[config.mk]
export PLATFORM = asap7
export DESIGN_NAME = vram_port_arbiter
export DESIGN_NICKNAME = d
export VERILOG_FILES = /design/src/rtl/vram_port_arbiter.sv
export SDC_FILE = /design/constraint.sdc
export NUM_CORES = 1
export LEC_CHECK = 0
export ABC_AREA = 1
export ABC_CLOCK_PERIOD_IN_PS = 310
export BUFFER_PORTS_ARGS = -buffer_cell BUFx3_ASAP7_75t_R
export CAP_MARGIN = 25
export CORE_MARGIN = 1
export CORE_UTILIZATION = 25
export CORNER = WC
export CTS_CLUSTER_DIAMETER = 15
export DETAILED_ROUTE_END_ITERATION = 8
export GPL_TIMING_DRIVEN = 0
export HOLD_SLACK_MARGIN = 8.0
export PLACE_DENSITY = 0.63
export SLEW_MARGIN = 25
export SYNTH_ARGS = -nofsm -noshare
export SYNTH_HDL_FRONTEND = slang
export SYNTH_SLANG_ARGS = --single-unit
[constraint.sdc]
# times in ps, capacitances in fF
create_clock -name clk -period 310 [get_ports clk]
set_clock_uncertainty 15 [all_clocks]
set_input_delay 62 -clock clk [delete_from_list [all_inputs] [get_ports clk]]
set_output_delay 62 -clock clk [all_outputs]
set_load 2 [all_outputs]
[src/rtl/vram_port_arbiter.sv]
// ============================================================================
//  Module  : vram_port_arbiter
//  Brief   : Shares VRAM port A between CPU (fixed priority) and blitter, with
//            a starvation guard and a tagged 2-stage read-return pipeline.
//  Rev     : 1.0  initial release
// ============================================================================
`default_nettype none

module vram_port_arbiter #(
  parameter int STARVE_MAX = 4
) (
  input  logic        clk,
  input  logic        reset,
  // CPU bus interface
  input  logic        cpu_req,
  input  logic        cpu_we,
  input  logic [12:0] cpu_addr,
  input  logic [15:0] cpu_wdata,
  output logic        cpu_gnt,
  output logic        cpu_rvalid,
  output logic [15:0] cpu_rdata,
  // GPU blitter
  input  logic        blt_req,
  input  logic        blt_we,
  input  logic [12:0] blt_addr,
  input  logic [15:0] blt_wdata,
  output logic        blt_gnt,
  output logic        blt_rvalid,
  output logic [15:0] blt_rdata,
  // BSRAM port A
  output logic        ram_cea,
  output logic        ram_wrea,
  output logic        ram_ocea,
  output logic        ram_reseta,
  output logic [12:0] ram_ada,
  output logic [15:0] ram_dina,
  input  logic [15:0] ram_douta
);

  localparam logic [3:0] c_STARVE_MAX = 4'(STARVE_MAX);

  logic [3:0]  r_starve_cnt;
  logic        r_cea;
  logic        r_wrea;
  logic [12:0] r_ada;
  logic [15:0] r_dina;
  logic        r_s0_vld;
  logic        r_s0_own;
  logic        r_s1_vld;
  logic        r_s1_own;

  logic        w_force_blt;
  logic        w_cpu_gnt;
  logic        w_blt_gnt;
  logic        w_any_gnt;
  logic        w_win_we;
  logic [12:0] w_win_addr;
  logic [15:0] w_win_wdata;

  // Blitter is forced through once the CPU has won STARVE_MAX times in a row.
  assign w_force_blt = blt_req & (r_starve_cnt == c_STARVE_MAX);
  assign w_cpu_gnt   = cpu_req & ~w_force_blt & ~reset;
  assign w_blt_gnt   = blt_req & (~cpu_req | w_force_blt) & ~reset;
  assign w_any_gnt   = w_cpu_gnt | w_blt_gnt;

  always_comb begin
    w_win_we    = 1'b0;
    w_win_addr  = cpu_addr;
    w_win_wdata = cpu_wdata;
    if (w_blt_gnt) begin
      w_win_we    = blt_we;
      w_win_addr  = blt_addr;
      w_win_wdata = blt_wdata;
    end else if (w_cpu_gnt) begin
      w_win_we    = cpu_we;
    end
  end

  always_ff @(posedge clk) begin
    if (reset) begin
      r_starve_cnt <= 4'd0;
    end else if (w_blt_gnt || !blt_req) begin
      r_starve_cnt <= 4'd0;
    end else if (w_cpu_gnt) begin
      r_starve_cnt <= r_starve_cnt + 4'd1;
    end
  end

  always_ff @(posedge clk) begin
    if (reset) begin
      r_cea  <= 1'b0;
      r_wrea <= 1'b0;
      r_ada  <= 13'd0;
      r_dina <= 16'd0;
    end else begin
      r_cea  <= w_any_gnt;
      r_wrea <= w_win_we;
      if (w_any_gnt) begin
        r_ada  <= w_win_addr;
        r_dina <= w_win_wdata;
      end
    end
  end

  // Owner bit: 1 = blitter. Stage 1 lines up with ram_douta of the read.
  always_ff @(posedge clk) begin
    if (reset) begin
      r_s0_vld <= 1'b0;
      r_s0_own <= 1'b0;
      r_s1_vld <= 1'b0;
      r_s1_own <= 1'b0;
    end else begin
      r_s0_vld <= w_any_gnt & ~w_win_we;
      r_s0_own <= w_blt_gnt;
      r_s1_vld <= r_s0_vld;
      r_s1_own <= r_s0_own;
    end
  end

  assign cpu_gnt    = w_cpu_gnt;
  assign blt_gnt    = w_blt_gnt;
  assign cpu_rvalid = r_s1_vld & ~r_s1_own;
  assign blt_rvalid = r_s1_vld & r_s1_own;
  assign cpu_rdata  = ram_douta;
  assign blt_rdata  = ram_douta;

  assign ram_cea    = r_cea;
  assign ram_wrea   = r_wrea;
  assign ram_ocea   = 1'b1;
  assign ram_reseta = reset;
  assign ram_ada    = r_ada;
  assign ram_dina   = r_dina;

endmodule

`default_nettype wire

==> results of run 1 <==
cell usage in the layout (no fill, tap or decap), drive strengths merged:
cell,count
INV,72
DFFHQN,39
AND3,6
TIEHI,1
XOR2,1
NOR2,14
AOI21,13
NOR3,1
AND2,1
OR3,21
NAND2,27
OAI21,46
AO21,10
OA21,3
AND4,1
BUF,236
NAND3,8
power groups by stage:
stage,clock network (W),registers (W),logic (W)
2_1_floorplan,0,0.000137,0.0000635
3_5_place_dp,0,0.000138,0.000107
4_1_cts,0.0000819,0.000133,0.000115
5_1_grt,0.0000854,0.000134,0.000127
6_report,0.0000803,0.000133,0.000121
3_3_place_gp,0,0.000138,0.000106
registers in the layout, summed over array words and instances (netlist names):
register	cells
ram_wrea	1
r_s0_own	1
ram_cea	1
r_s0_vld	1
ram_ada	13
ram_dina	16
r_s1_own	1
r_s1_vld	1
r_starve_cnt	4
metal layers:
| metal | vias to the layer above | share of wire [%] | wire [um] |
|---|---|---|---|
| M7 | - | 0 | 0 |
| M6 | 0 | 0 | 0 |
| M5 | 0 | 7.8 | 78 |
| M4 | 87 | 10 | 100 |
| M3 | 213 | 46 | 463 |
| M2 | 1562 | 36 | 357 |
| M1 | 1297 | - | - |
worst paths after layout:
kind | to | slack (ps) | depth (start not counted) | start
hold reg to reg | r_s1_own$_SDFF_PP0_ | 57 | 1 | r_s0_own$_SDFF_PP0_
setup / recovery | cpu_gnt | -91 | 5 | r_starve_cnt[3]$_SDFFE_PP0P_
setup reg to reg | ram_dina[3]$_SDFFE_PP0P_ | -79 | 9 | r_starve_cnt[3]$_SDFFE_PP0P_
hold / removal | ram_dina[11]$_SDFFE_PP0P_ | 12 | 5 | cpu_wdata[11]
cell families after synthesis:
logic type / Yosys count / share of synthesized area, %
compound gates: 72 / 22.91
buf+inv: 121 / 22.33
other cells: 1 / 0.1243
flops: 39 / 32.31
xor+xnor: 1 / 0.4557
simple gates: 79 / 21.87
metrics by stage:
stage / hold WS, ps / worst slack [ps] / cell area (um^2) / TNS (ps) / util, %
final: 12.22 / -91.49 / 56.47 / -2412 / 41.13
after global routing: 8.752 / -105.1 / 56.47 / -2943 / 41.13
after CTS: 8.593 / -95.22 / 53.92 / -2968 / 39.27
after detailed placement: 57.79 / -56.49 / 49.83 / -1219 / 36.30
after global placement: 57.14 / -56.27 / 49.83 / -1116 / 36.30
after floorplan: 56.60 / -19.37 / 35.87 / -490.0 / -
cell type report:
| type | instances | area [um^2] |
|---|---|---|
| fillers | 691 | 80.83 |
| multi-input cells | 152 | 17.20 |
| repair buffers | 180 | 16.11 |
| flip-flops and latches | 39 | 11.37 |
| plain buffers | 49 | 5.088 |
| inverters | 71 | 3.237 |
| well taps | 86 | 2.508 |
| clock buffers | 7 | 0.8311 |
| clock inverters | 1 | 0.07290 |
| tie cells | 1 | 0.04374 |
worst max-delay path: stages, from the launching register on:
cell      delay (ps)
DFFHQNx1          96
BUFx3             36
NAND3x1           16
OAI21x1           34
NOR2x2            28
BUFx6f            31
repair_timing:
action,4_1_cts,5_1_grt
resized for setup,5,40
hold endpoints to repair,22,0
hold buffers,30,0
pin swaps,4,6
gates cloned,0,5
setup buffers,9,5
endpoints found under the setup margin,36,40
==> key figures, run 1 <==
Status
  – Status: complete, but fails checks
  – Failing checks: setup timing

Synthesis
  – Synth top area cells: DFFHQNx1, OAI21x1, INVx1, BUFx2, NAND2x1
  – Top cells by count, synth: INVx1, OAI21x1, DFFHQNx1
  – Main flop type after synthesis: DFFHQNx1
  – Register area share after synthesis: 32.31%
  – Share of the synthesized area in the top cell type: roughly a third
  – Most numerous cell in the Yosys netlist: INVx1
  – Syn Nets: 393
  – Synthesized flop and latch total: 39
  – Cell Area, Synth: 35.20 um^2
  – Syn Area/Cell: between 0.1 and 0.15 um^2
  – Synth area leader: DFFHQNx1
  – Library cells used by synthesis: 25
  – Yosys Warn Count: 1
  – Gate Count Post-Synth: ~310
  – FFs w/ async S/R, synth: 0%

Pwr
  – Leak Pwr: approximately 720 nW
  – Fraction of power consumed by sequential logic: just under 40%
  – Psw: roughly 0.00010 W
  – Net Sw Frac: 30.26%
  – Overall power: about 0.00033 W
  – P_int: ~0.00023 W
  – Comb power frac: between 30 and 40%
  – Power Density: 5923 nW/um^2
  – Peak supply drop: 2.090 mV
  – Clk pwr share: 24.0%

STA
  – Hold Fails Final Rpt: 0
  – Min cycle time layout: between 400 and 500 ps
  – Slew Limit Fails: 0
  – Achievable frequency: roughly 2.5 GHz
  – Final worst slack: -91.49 ps
  – Slew headroom: approximately four fifths
  – Worst Max-Slew Pin Slew: 65.76 ps
  – Final period util: 129.5%
  – RSZ-0062 raised after global routing: true
  – Finish-stage setup viols: 39

Clock network
  – CTS tree: built
  – CTS Buf Count: 5
  – Max H-tree Level: 2
  – Clock Path Buffers: 2
  – CTS root buf: BUFx4
  – Clock sinks: 39
  – Worst skew pair latency: between 80 and 90 ps
  – Clk slew on worst S/H paths: roughly 38 ps

Floorplanning
  – Core region area: between 100 and 150 um^2
  – Initial core utilization: 25.63%
  – Die height: approximately 14 um
  – Die ar.: 192.2 um^2
  – I/O pins: 149
  – Placement Rows: 43
  – Die W: about 14 um

Global route
  – GRT M3 Usage: 11.36%
  – First-pass GRT wire length: roughly 1500 um
  – Grt peak-use layer: M2
  – GRT Overall Usage: about 6%
  – Pin count of the biggest net entering global routing: 13
  – M4 usage: between 3 and 4%
  – Grt M2 use: 11.69%
  – GRT Residual Overflow: 0
  – Vias in the first global route: roughly 3200

Critical path
  – Arr. time, crit path: approximately 320 ps
  – Startpoint Class: register
  – Crit Path Max Fanout: 3
  – CP Class: register to primary output
  – Worst Path Required: 233 ps
  – CP endpoint kind: primary output

Route
  – Detailed-route via count: 3159
  – Drt first pass iters: 4
  – Routed length per placed instance: approximately 1.7 um
  – Routed WL: ~1000 um
  – Via-per-instance ratio: 5.391
  – Antenna viol nets, final: 0
  – Initial DRC Count: 13
  – DRC: 0

Placement
  – Placed Cells: 530
  – Dpl hpwl: around 730 um
  – Port bufs: roughly 130
  – Placer Congestion: around 0.54

Cells and area
  – Final Instance Count excl. Fillers: 586
  – Final nets: 579
  – # diodes: 0
  – Layout overhead on the synthesized area: 60.44%
  – Fraction of layout cells with a size suffix above 1: ~54%

Flow run
  – Max Cap Violations: 0

Min path
  – Hold/Removal Path Class: primary input to register
Note: power is estimated with default switching activity, not from simulation.
==> inputs of run 2 (changes only) <==
Settings changed: ABC_CLOCK_PERIOD_IN_PS 310 to 465, PLACE_DENSITY 0.63 to 0.61.
Clock period 310 ps to 465 ps, I/O delays scaled along.
==> run 2 against run 1 <==
  * The flow now finishes without violations
  * Critical path depth rose by 1
  * Sequential power fell by 33%
  * Cell count fell by 6.8%
  * Critical path type unchanged
  * Largest power group unchanged
==> key figures, run 2 (same netlist as run 1, synthesis figures left out) <==
Pwr
  – Leak Pwr: 632.3 nW (was 719.3 nW)
  – Peak supply drop: 1.285 mV (was 2.090 mV)
  – Power Density: 4328 nW/um^2 (was 5923 nW/um^2)
  – Overall power: 0.0002204 W (was 0.0003345 W)

Route
  – Routed length per placed instance: 1.601 um (was 1.706 um)
  – Wire length on M4: 97 um (was 100 um)
  – Detailed-route via count: 2930 (was 3159)
  – Via-per-instance ratio: 5.366 (was 5.391)
  – Initial DRC Count: 18 (was 13)
  – M3 wire len: 376 um (was 463 um)
  – Antenna viol nets, final: 0 (unchanged)
  – DRC: 0 (unchanged)
  – Routed WL: 874 um (was 1000 um)
  – Drt first pass iters: 3 (was 4)
  – M2 WL: 321 um (was 357 um)

STA
  – Setup_tns: 0 ps (was -2412 ps)
  – Slew Limit Fails: 0 (unchanged)
  – Worst Max-Slew Pin Slew: 78.42 ps (was 65.76 ps)
  – Hold Fails Final Rpt: 0 (unchanged)
  – Final period util: between 90% and 100%
  – Achievable frequency: between 2 and 2.5 GHz
  – Finish-stage setup viols: 0 (was 39)
  – Slew headroom: 75.49% (was 79.45%)
  – Min cycle time layout: ~450 ps
  – RSZ-0062 raised after global routing: false (was true)

Floorplanning
  – Initial core utilization: 25.63% (unchanged)
  – Die ar.: 192.2 um^2 (unchanged)
  – Die W: 13.87 um (unchanged)
  – Placement Rows: 43 (unchanged)
  – I/O pins: 149 (unchanged)
  – Core region area: 137.3 um^2 (unchanged)
  – Die height: 13.87 um (unchanged)

Min path
  – Hold/Removal Path Class: primary input to register (unchanged)

Placement
  – Dpl hpwl: 723.7 um (was 733 um)
  – Placer Congestion: 0.5299 (was 0.5445)
  – Port bufs: 131 (unchanged)

Cells and area
  – Layout overhead on the synthesized area: 44.70% (was 60.44%)
  – Final nets: 539 (was 579)
  – # diodes: 0 (unchanged)
  – Most frequent cells in the layout: BUFx3, INVx1, OAI21x1 (was BUFx3, BUFx2, INVx1)
  – Max FFs per register: 16 (unchanged)
  – Fraction of layout cells with a size suffix above 1: 45.22% (was 53.80%)
  – Commonest non-fill, non-tap cell in the layout: BUFx3 (unchanged)
  – Post-layout util: 37.09% (was 41.13%)

Flow run
  – Max Cap Violations: 0 (unchanged)

Clock network
  – Max H-tree Level: 2 (unchanged)
  – CTS Buf Count: 5 (unchanged)
  – Clock sinks: 39 (unchanged)
  – CTS root buf: BUFx4 (unchanged)
  – Clock Path Buffers: 2 (unchanged)
  – CTS tree: built (unchanged)
  – # hold bufs at CTS: 0 (was 30)
  – Worst skew pair latency: 82 ps (was 81 ps)
  – Clk slew on worst S/H paths: 39 ps (was 38 ps)

Global route
  – Pin count of the biggest net entering global routing: 14 (was 13)
  – GRT Residual Overflow: 0 (unchanged)
  – GRT Overall Usage: 5.555% (was 5.904%)
  – Vias in the first global route: 3032 (was 3229)
  – First-pass GRT wire length: 1358 um (was 1465 um)

Critical path
  – Largest stage delay, worst path: 97 ps (was 96 ps)
  – Worst Path Buf+Inv: 2 (unchanged)
  – CP endpoint kind: primary output (unchanged)
  – Worst Path Required: 357 ps (was 233 ps)
  – Crit path top cell by count: NOR2x1
  – Startpoint Class: register (unchanged)
  – Arr. time, crit path: 340 ps (was 324 ps)
  – Slowest cell on crit path: DFFHQNx1 (unchanged)
  – CP cell instances: NAND2x1, NOR2x1, AOI21x1, BUFx6f, NOR2x1, BUFx3 (was BUFx3, NAND3x1, OAI21x1, NOR2x2, BUFx6f)
  – Crit Path Max Fanout: 3 (unchanged)
  – CP Class: register to primary output (unchanged)
  – CP top delay family: flip-flops (unchanged)

Status
  – Status: complete, no violations (was complete, but fails checks)
==> run 2: cell count changes in the layout (fill, tap and decap cells not counted), moves of 3 or more <==
cell,change
BUFx12f,-8
BUFx2,-31
NAND2x2,-17
NOR2x2,-3
NOR2x1,+3
NAND2x1,+17
==> run 2: path summary, 6_finish.rpt <==
path,slack (ps),to,from,cells past startpoint
hold reg to reg,57,r_s1_own$_SDFF_PP0_,r_s0_own$_SDFF_PP0_,1
setup / recovery,17,blt_gnt,r_starve_cnt[3]$_SDFFE_PP0P_,6
hold / removal,22,ram_dina[7]$_SDFFE_PP0P_,blt_wdata[7],3
setup reg to reg,66,r_starve_cnt[0]$_SDFFE_PP0P_,r_starve_cnt[3]$_SDFFE_PP0P_,7
==> run 2: report_power, final <==
part / switching (W) / internal (W)
registers: 0.00000329 / 0.0000854
clock network: 0.0000281 / 0.0000335
logic: 0.0000327 / 0.0000368
total: 0.0000641 / 0.000156
==> run 2: area by class of cell <==
type / count / area (um^2)
buffer: 50 / 4.622
tap: 86 / 2.508
clock buffer: 6 / 0.9477
sequential: 39 / 11.37
multi-input combinational: 152 / 15.92
inverter: 71 / 3.237
fill: 730 / 86.37
timing repair buffer: 139 / 12.13
clock inverter: 2 / 0.1458
tie: 1 / 0.04374
==> run 2: through the flow <==
| stage | instances | setup slack (ps) | instance area [um^2] | hold slack [ps] |
|---|---|---|---|---|
| 6_report | 546 | 17.15 | 50.93 | 21.51 |
| 5_1_grt | 546 | 1.454 | 50.93 | 17.18 |
| 4_1_cts | 544 | 6.343 | 50.71 | 20.51 |
| 3_5_place_dp | 530 | 52.34 | 49.16 | 57.73 |
| 3_3_place_gp | 530 | 53.46 | 49.16 | 57.20 |
| 2_1_floorplan | 313 | 121.8 | 35.20 | 56.60 |
==> run 2: layer usage <==
layer	up-vias	GRT usage (%)	share of wire, %
M1	1217	-	-
M2	1399	11.04	37
M3	213	10.25	43
M4	99	3.037	11
M5	2	3.211	9.0
M6	0	0	0
M7	-	0	0
==> run 2: worst register-to-register path: stages, from the launching register on <==
cell and delay (ps):
DFFHQNx1 97, NAND2x1 33, NOR2x1 24, AOI21x1 23
BUFx6f 28, BUFx2 55, BUFx4f 60, AND3x1 45
==> run 2: what timing repair did <==
| action | 4_1_cts | 5_1_grt |
|---|---|---|
| gates cloned | 0 | 0 |
| resized for setup | 0 | 2 |
| setup buffers | 6 | 2 |
| pin swaps | 2 | 4 |
| endpoints found under the setup margin | 2 | 1 |
==> inputs of run 3 (changes only) <==
Settings changed: BUFFER_PORTS_ARGS -buffer_cell BUFx3_ASAP7_75t_R to default, CTS_BUF_LIST from default to BUFx8_ASAP7_75t_R, DONT_BUFFER_PORTS from default to 1, PLACE_DENSITY 0.61 to 0.52.
==> run 3 against run 2 <==
  * Utilization fell by 8.8 points
  * Clock-buffer cell count did not move
  * Sequential share of layout area rose by 7.0 points
  * Global-route usage fell by 0.13 points
  * Via count fell by 17%
  * Setup slack improved by 9.9 ps
  * Cell count fell by 26%
  * Critical endpoint is now cpu_gnt
  * Worst hold slack got worse by 7.6 ps
  * Cell area fell by 24%
  * Maximum frequency rose by 2.3%
==> key figures, run 3 (same netlist as run 1, synthesis figures left out) <==
Route
  – Routed length per placed instance: 2.096 um (was 1.601 um)
  – Detailed-route via count: 2430 (was 2930)
  – Routed WL: 851 um (was 874 um)
  – Initial DRC Count: 26 (was 18)
  – M2 WL: 325 um (was 321 um)
  – Antenna viol nets, final: 0 (unchanged)
  – DRC: 0 (unchanged)
  – Drt first pass iters: 4 (was 3)
  – M3 wire len: 342 um (was 376 um)
  – Via-per-instance ratio: 5.985 (was 5.366)
  – Wire length on M4: 108 um (was 97 um)

Flow run
  – Max Cap Violations: 0 (unchanged)

Critical path
  – Reg2Reg Setup Slack: 115 ps (was 66 ps)
  – FF-to-FF End: ram_dina[4]$_SDFFE_PP0P_ (was r_starve_cnt[0]$_SDFFE_PP0P_)
  – Worst Path Required: 357 ps (about the same)
  – Crit Path Max Fanout: 6 (was 3)
  – CP endpoint kind: primary output (unchanged)
  – Arr. time, crit path: 330 ps (was 340 ps)
  – Reg2Reg Launch Point: r_starve_cnt[3]$_SDFFE_PP0P_ (unchanged)
  – Startpoint Class: register (unchanged)
  – Worst r2r path cells: 6 (was 7)
  – CP Class: register to primary output (unchanged)

Placement
  – Placer Congestion: 0.5415 (was 0.5299)
  – Port bufs: 0 (was 131)
  – Dpl hpwl: 680.2 um (was 723.7 um)

Global route
  – GRT Overall Usage: 5.427% (was 5.555%)
  – GRT Residual Overflow: 0 (unchanged)
  – Vias in the first global route: 2519 (was 3032)
  – First-pass GRT wire length: 1273 um (was 1358 um)
  – Pin count of the biggest net entering global routing: 12 (was 14)

Pwr
  – Overall power: 0.0001958 W (was 0.0002204 W)
  – Peak supply drop: 1.259 mV (was 1.285 mV)
  – Power Density: 5046 nW/um^2 (was 4328 nW/um^2)
  – Leak Pwr: 411.6 nW (was 632.3 nW)

STA
  – Hold Fails Final Rpt: 0 (unchanged)
  – Worst Max-Slew Pin Slew: 127.4 ps (was 78.42 ps)
  – Slew Limit Fails: 0 (unchanged)
  – Final period util: 94.17% (was 96.31%)
  – Setup_tns: 0 ps (unchanged)
  – Min cycle time layout: 437.9 ps (was 447.8 ps)
  – Slew headroom: 60.20% (was 75.49%)
  – RSZ-0062 raised after global routing: false (unchanged)
  – Finish-stage setup viols: 0 (unchanged)
  – Achievable frequency: 2.284 GHz (was 2.233 GHz)

Floorplanning
  – Initial core utilization: 25.63% (unchanged)
  – I/O pins: 149 (unchanged)
  – Core region area: 137.3 um^2 (unchanged)
  – Die ar.: 192.2 um^2 (unchanged)
  – Die W: 13.87 um (unchanged)
  – Die height: 13.87 um (unchanged)
  – Placement Rows: 43 (unchanged)

Clock network
  – CTS root buf: BUFx8 (was BUFx4)
  – Post-CTS Setup Bufs: 0 (was 6)
  – # hold bufs at CTS: 0 (unchanged)
  – CTS Buf Count: 5 (unchanged)
  – Clock sinks: 39 (unchanged)
  – Post-CTS sizing: 0 (unchanged)
  – Worst skew pair latency: 68 ps (was 82 ps)
  – Clock Path Buffers: 2 (unchanged)
  – CTS tree: built (unchanged)
  – Max H-tree Level: 2 (unchanged)
  – Clk slew on worst S/H paths: 24 ps (was 39 ps)

Cells and area
  – Fill count: 652 (was 730)
  – # diodes: 0 (unchanged)
  – Max FFs per register: 16 (unchanged)
  – Commonest non-fill, non-tap cell in the layout: INVx1 (was BUFx3)
  – Fraction of layout cells with a size suffix above 1: 21.25% (was 45.22%)
  – Most frequent cells in the layout: INVx1, OAI21x1, DFFHQNx1 (was BUFx3, INVx1, OAI21x1)
  – Final nets: 400 (was 539)
  – Post-layout util: 28.27% (was 37.09%)
  – Layout overhead on the synthesized area: 10.27% (was 44.70%)

Min path
  – Hold_sp: blt_addr[9] (was blt_wdata[7])
  – Hold/Removal Path Class: primary input to register (unchanged)
  – Hold depth: 2 (was 3)
  – Worst Hold End: ram_ada[9]$_SDFFE_PP0P_ (was ram_dina[7]$_SDFFE_PP0P_)

Status
  – Status: complete, no violations (unchanged)
[run 3: changes by cell type in the layout (fill, tap and decap cells not counted)]
cell    change
BUFx4       -5
BUFx24      -1
INVx3       -2
BUFx2       -6
INVx2       +1
BUFx3     -132
BUFx6f      -1
BUFx8       +6
[run 3: worst max-delay path by stage]
stage                            startpoint  cells after the start  slack (ps)       to
2_1_floorplan  r_starve_cnt[0]$_SDFFE_PP0P_                      5         122  blt_gnt
3_3_place_gp   r_starve_cnt[2]$_SDFFE_PP0P_                      4         102  cpu_gnt
3_5_place_dp   r_starve_cnt[2]$_SDFFE_PP0P_                      4         102  cpu_gnt
4_1_cts        r_starve_cnt[2]$_SDFFE_PP0P_                      4          24  cpu_gnt
5_1_grt        r_starve_cnt[2]$_SDFFE_PP0P_                      4           9  cpu_gnt
6_report       r_starve_cnt[2]$_SDFFE_PP0P_                      4          27  cpu_gnt
[run 3: report_power, final]
part	switching [W]	internal, W	leakage [nW]
clock	0.0000269	0.0000347	20.5
sequential	0.00000329	0.0000860	111
combinational	0.0000272	0.0000174	280
total	0.0000574	0.000138	412
[run 3: layer usage]
layer | up-vias | global-route usage (%) | share of wire, %
M1 | 938 | - | -
M6 | 0 | 0 | 0
M4 | 91 | 3.693 | 13
M2 | 1211 | 10.99 | 38
M3 | 190 | 8.948 | 40
M5 | 0 | 3.574 | 8.7
M7 | - | 0 | 0
[run 3: worst max-delay path, cell delays in order, from the launching register on]
cell	delay (ps)
DFFHQNx1	80
INVx2	32
NAND3x1	20
OAI21x1	65
NOR2x2	62
[run 3: layout make-up]
class | instances | area [um^2] | share of cell area [%]
clock buffer | 6 | 1.050 | 2.705
sequential | 39 | 11.37 | 29.30
tap | 86 | 2.508 | 6.461
tie | 1 | 0.04374 | 0.1127
multi-input combinational | 152 | 15.92 | 41.02
buffer | 50 | 4.622 | 11.91
clock inverter | 1 | 0.05832 | 0.1503
inverter | 71 | 3.237 | 8.340
[run 3: through the flow]
stage	cell area, um^2	hold WS [ps]	std cells	setup WS (ps)
floorplan	35.20	56.60	313	121.8
global placement	37.70	57.09	399	101.9
detailed placement	37.70	58.10	399	101.7
CTS	38.81	13.26	406	23.69
global route	38.81	11.65	406	9.277
finish	38.81	13.90	406	27.10
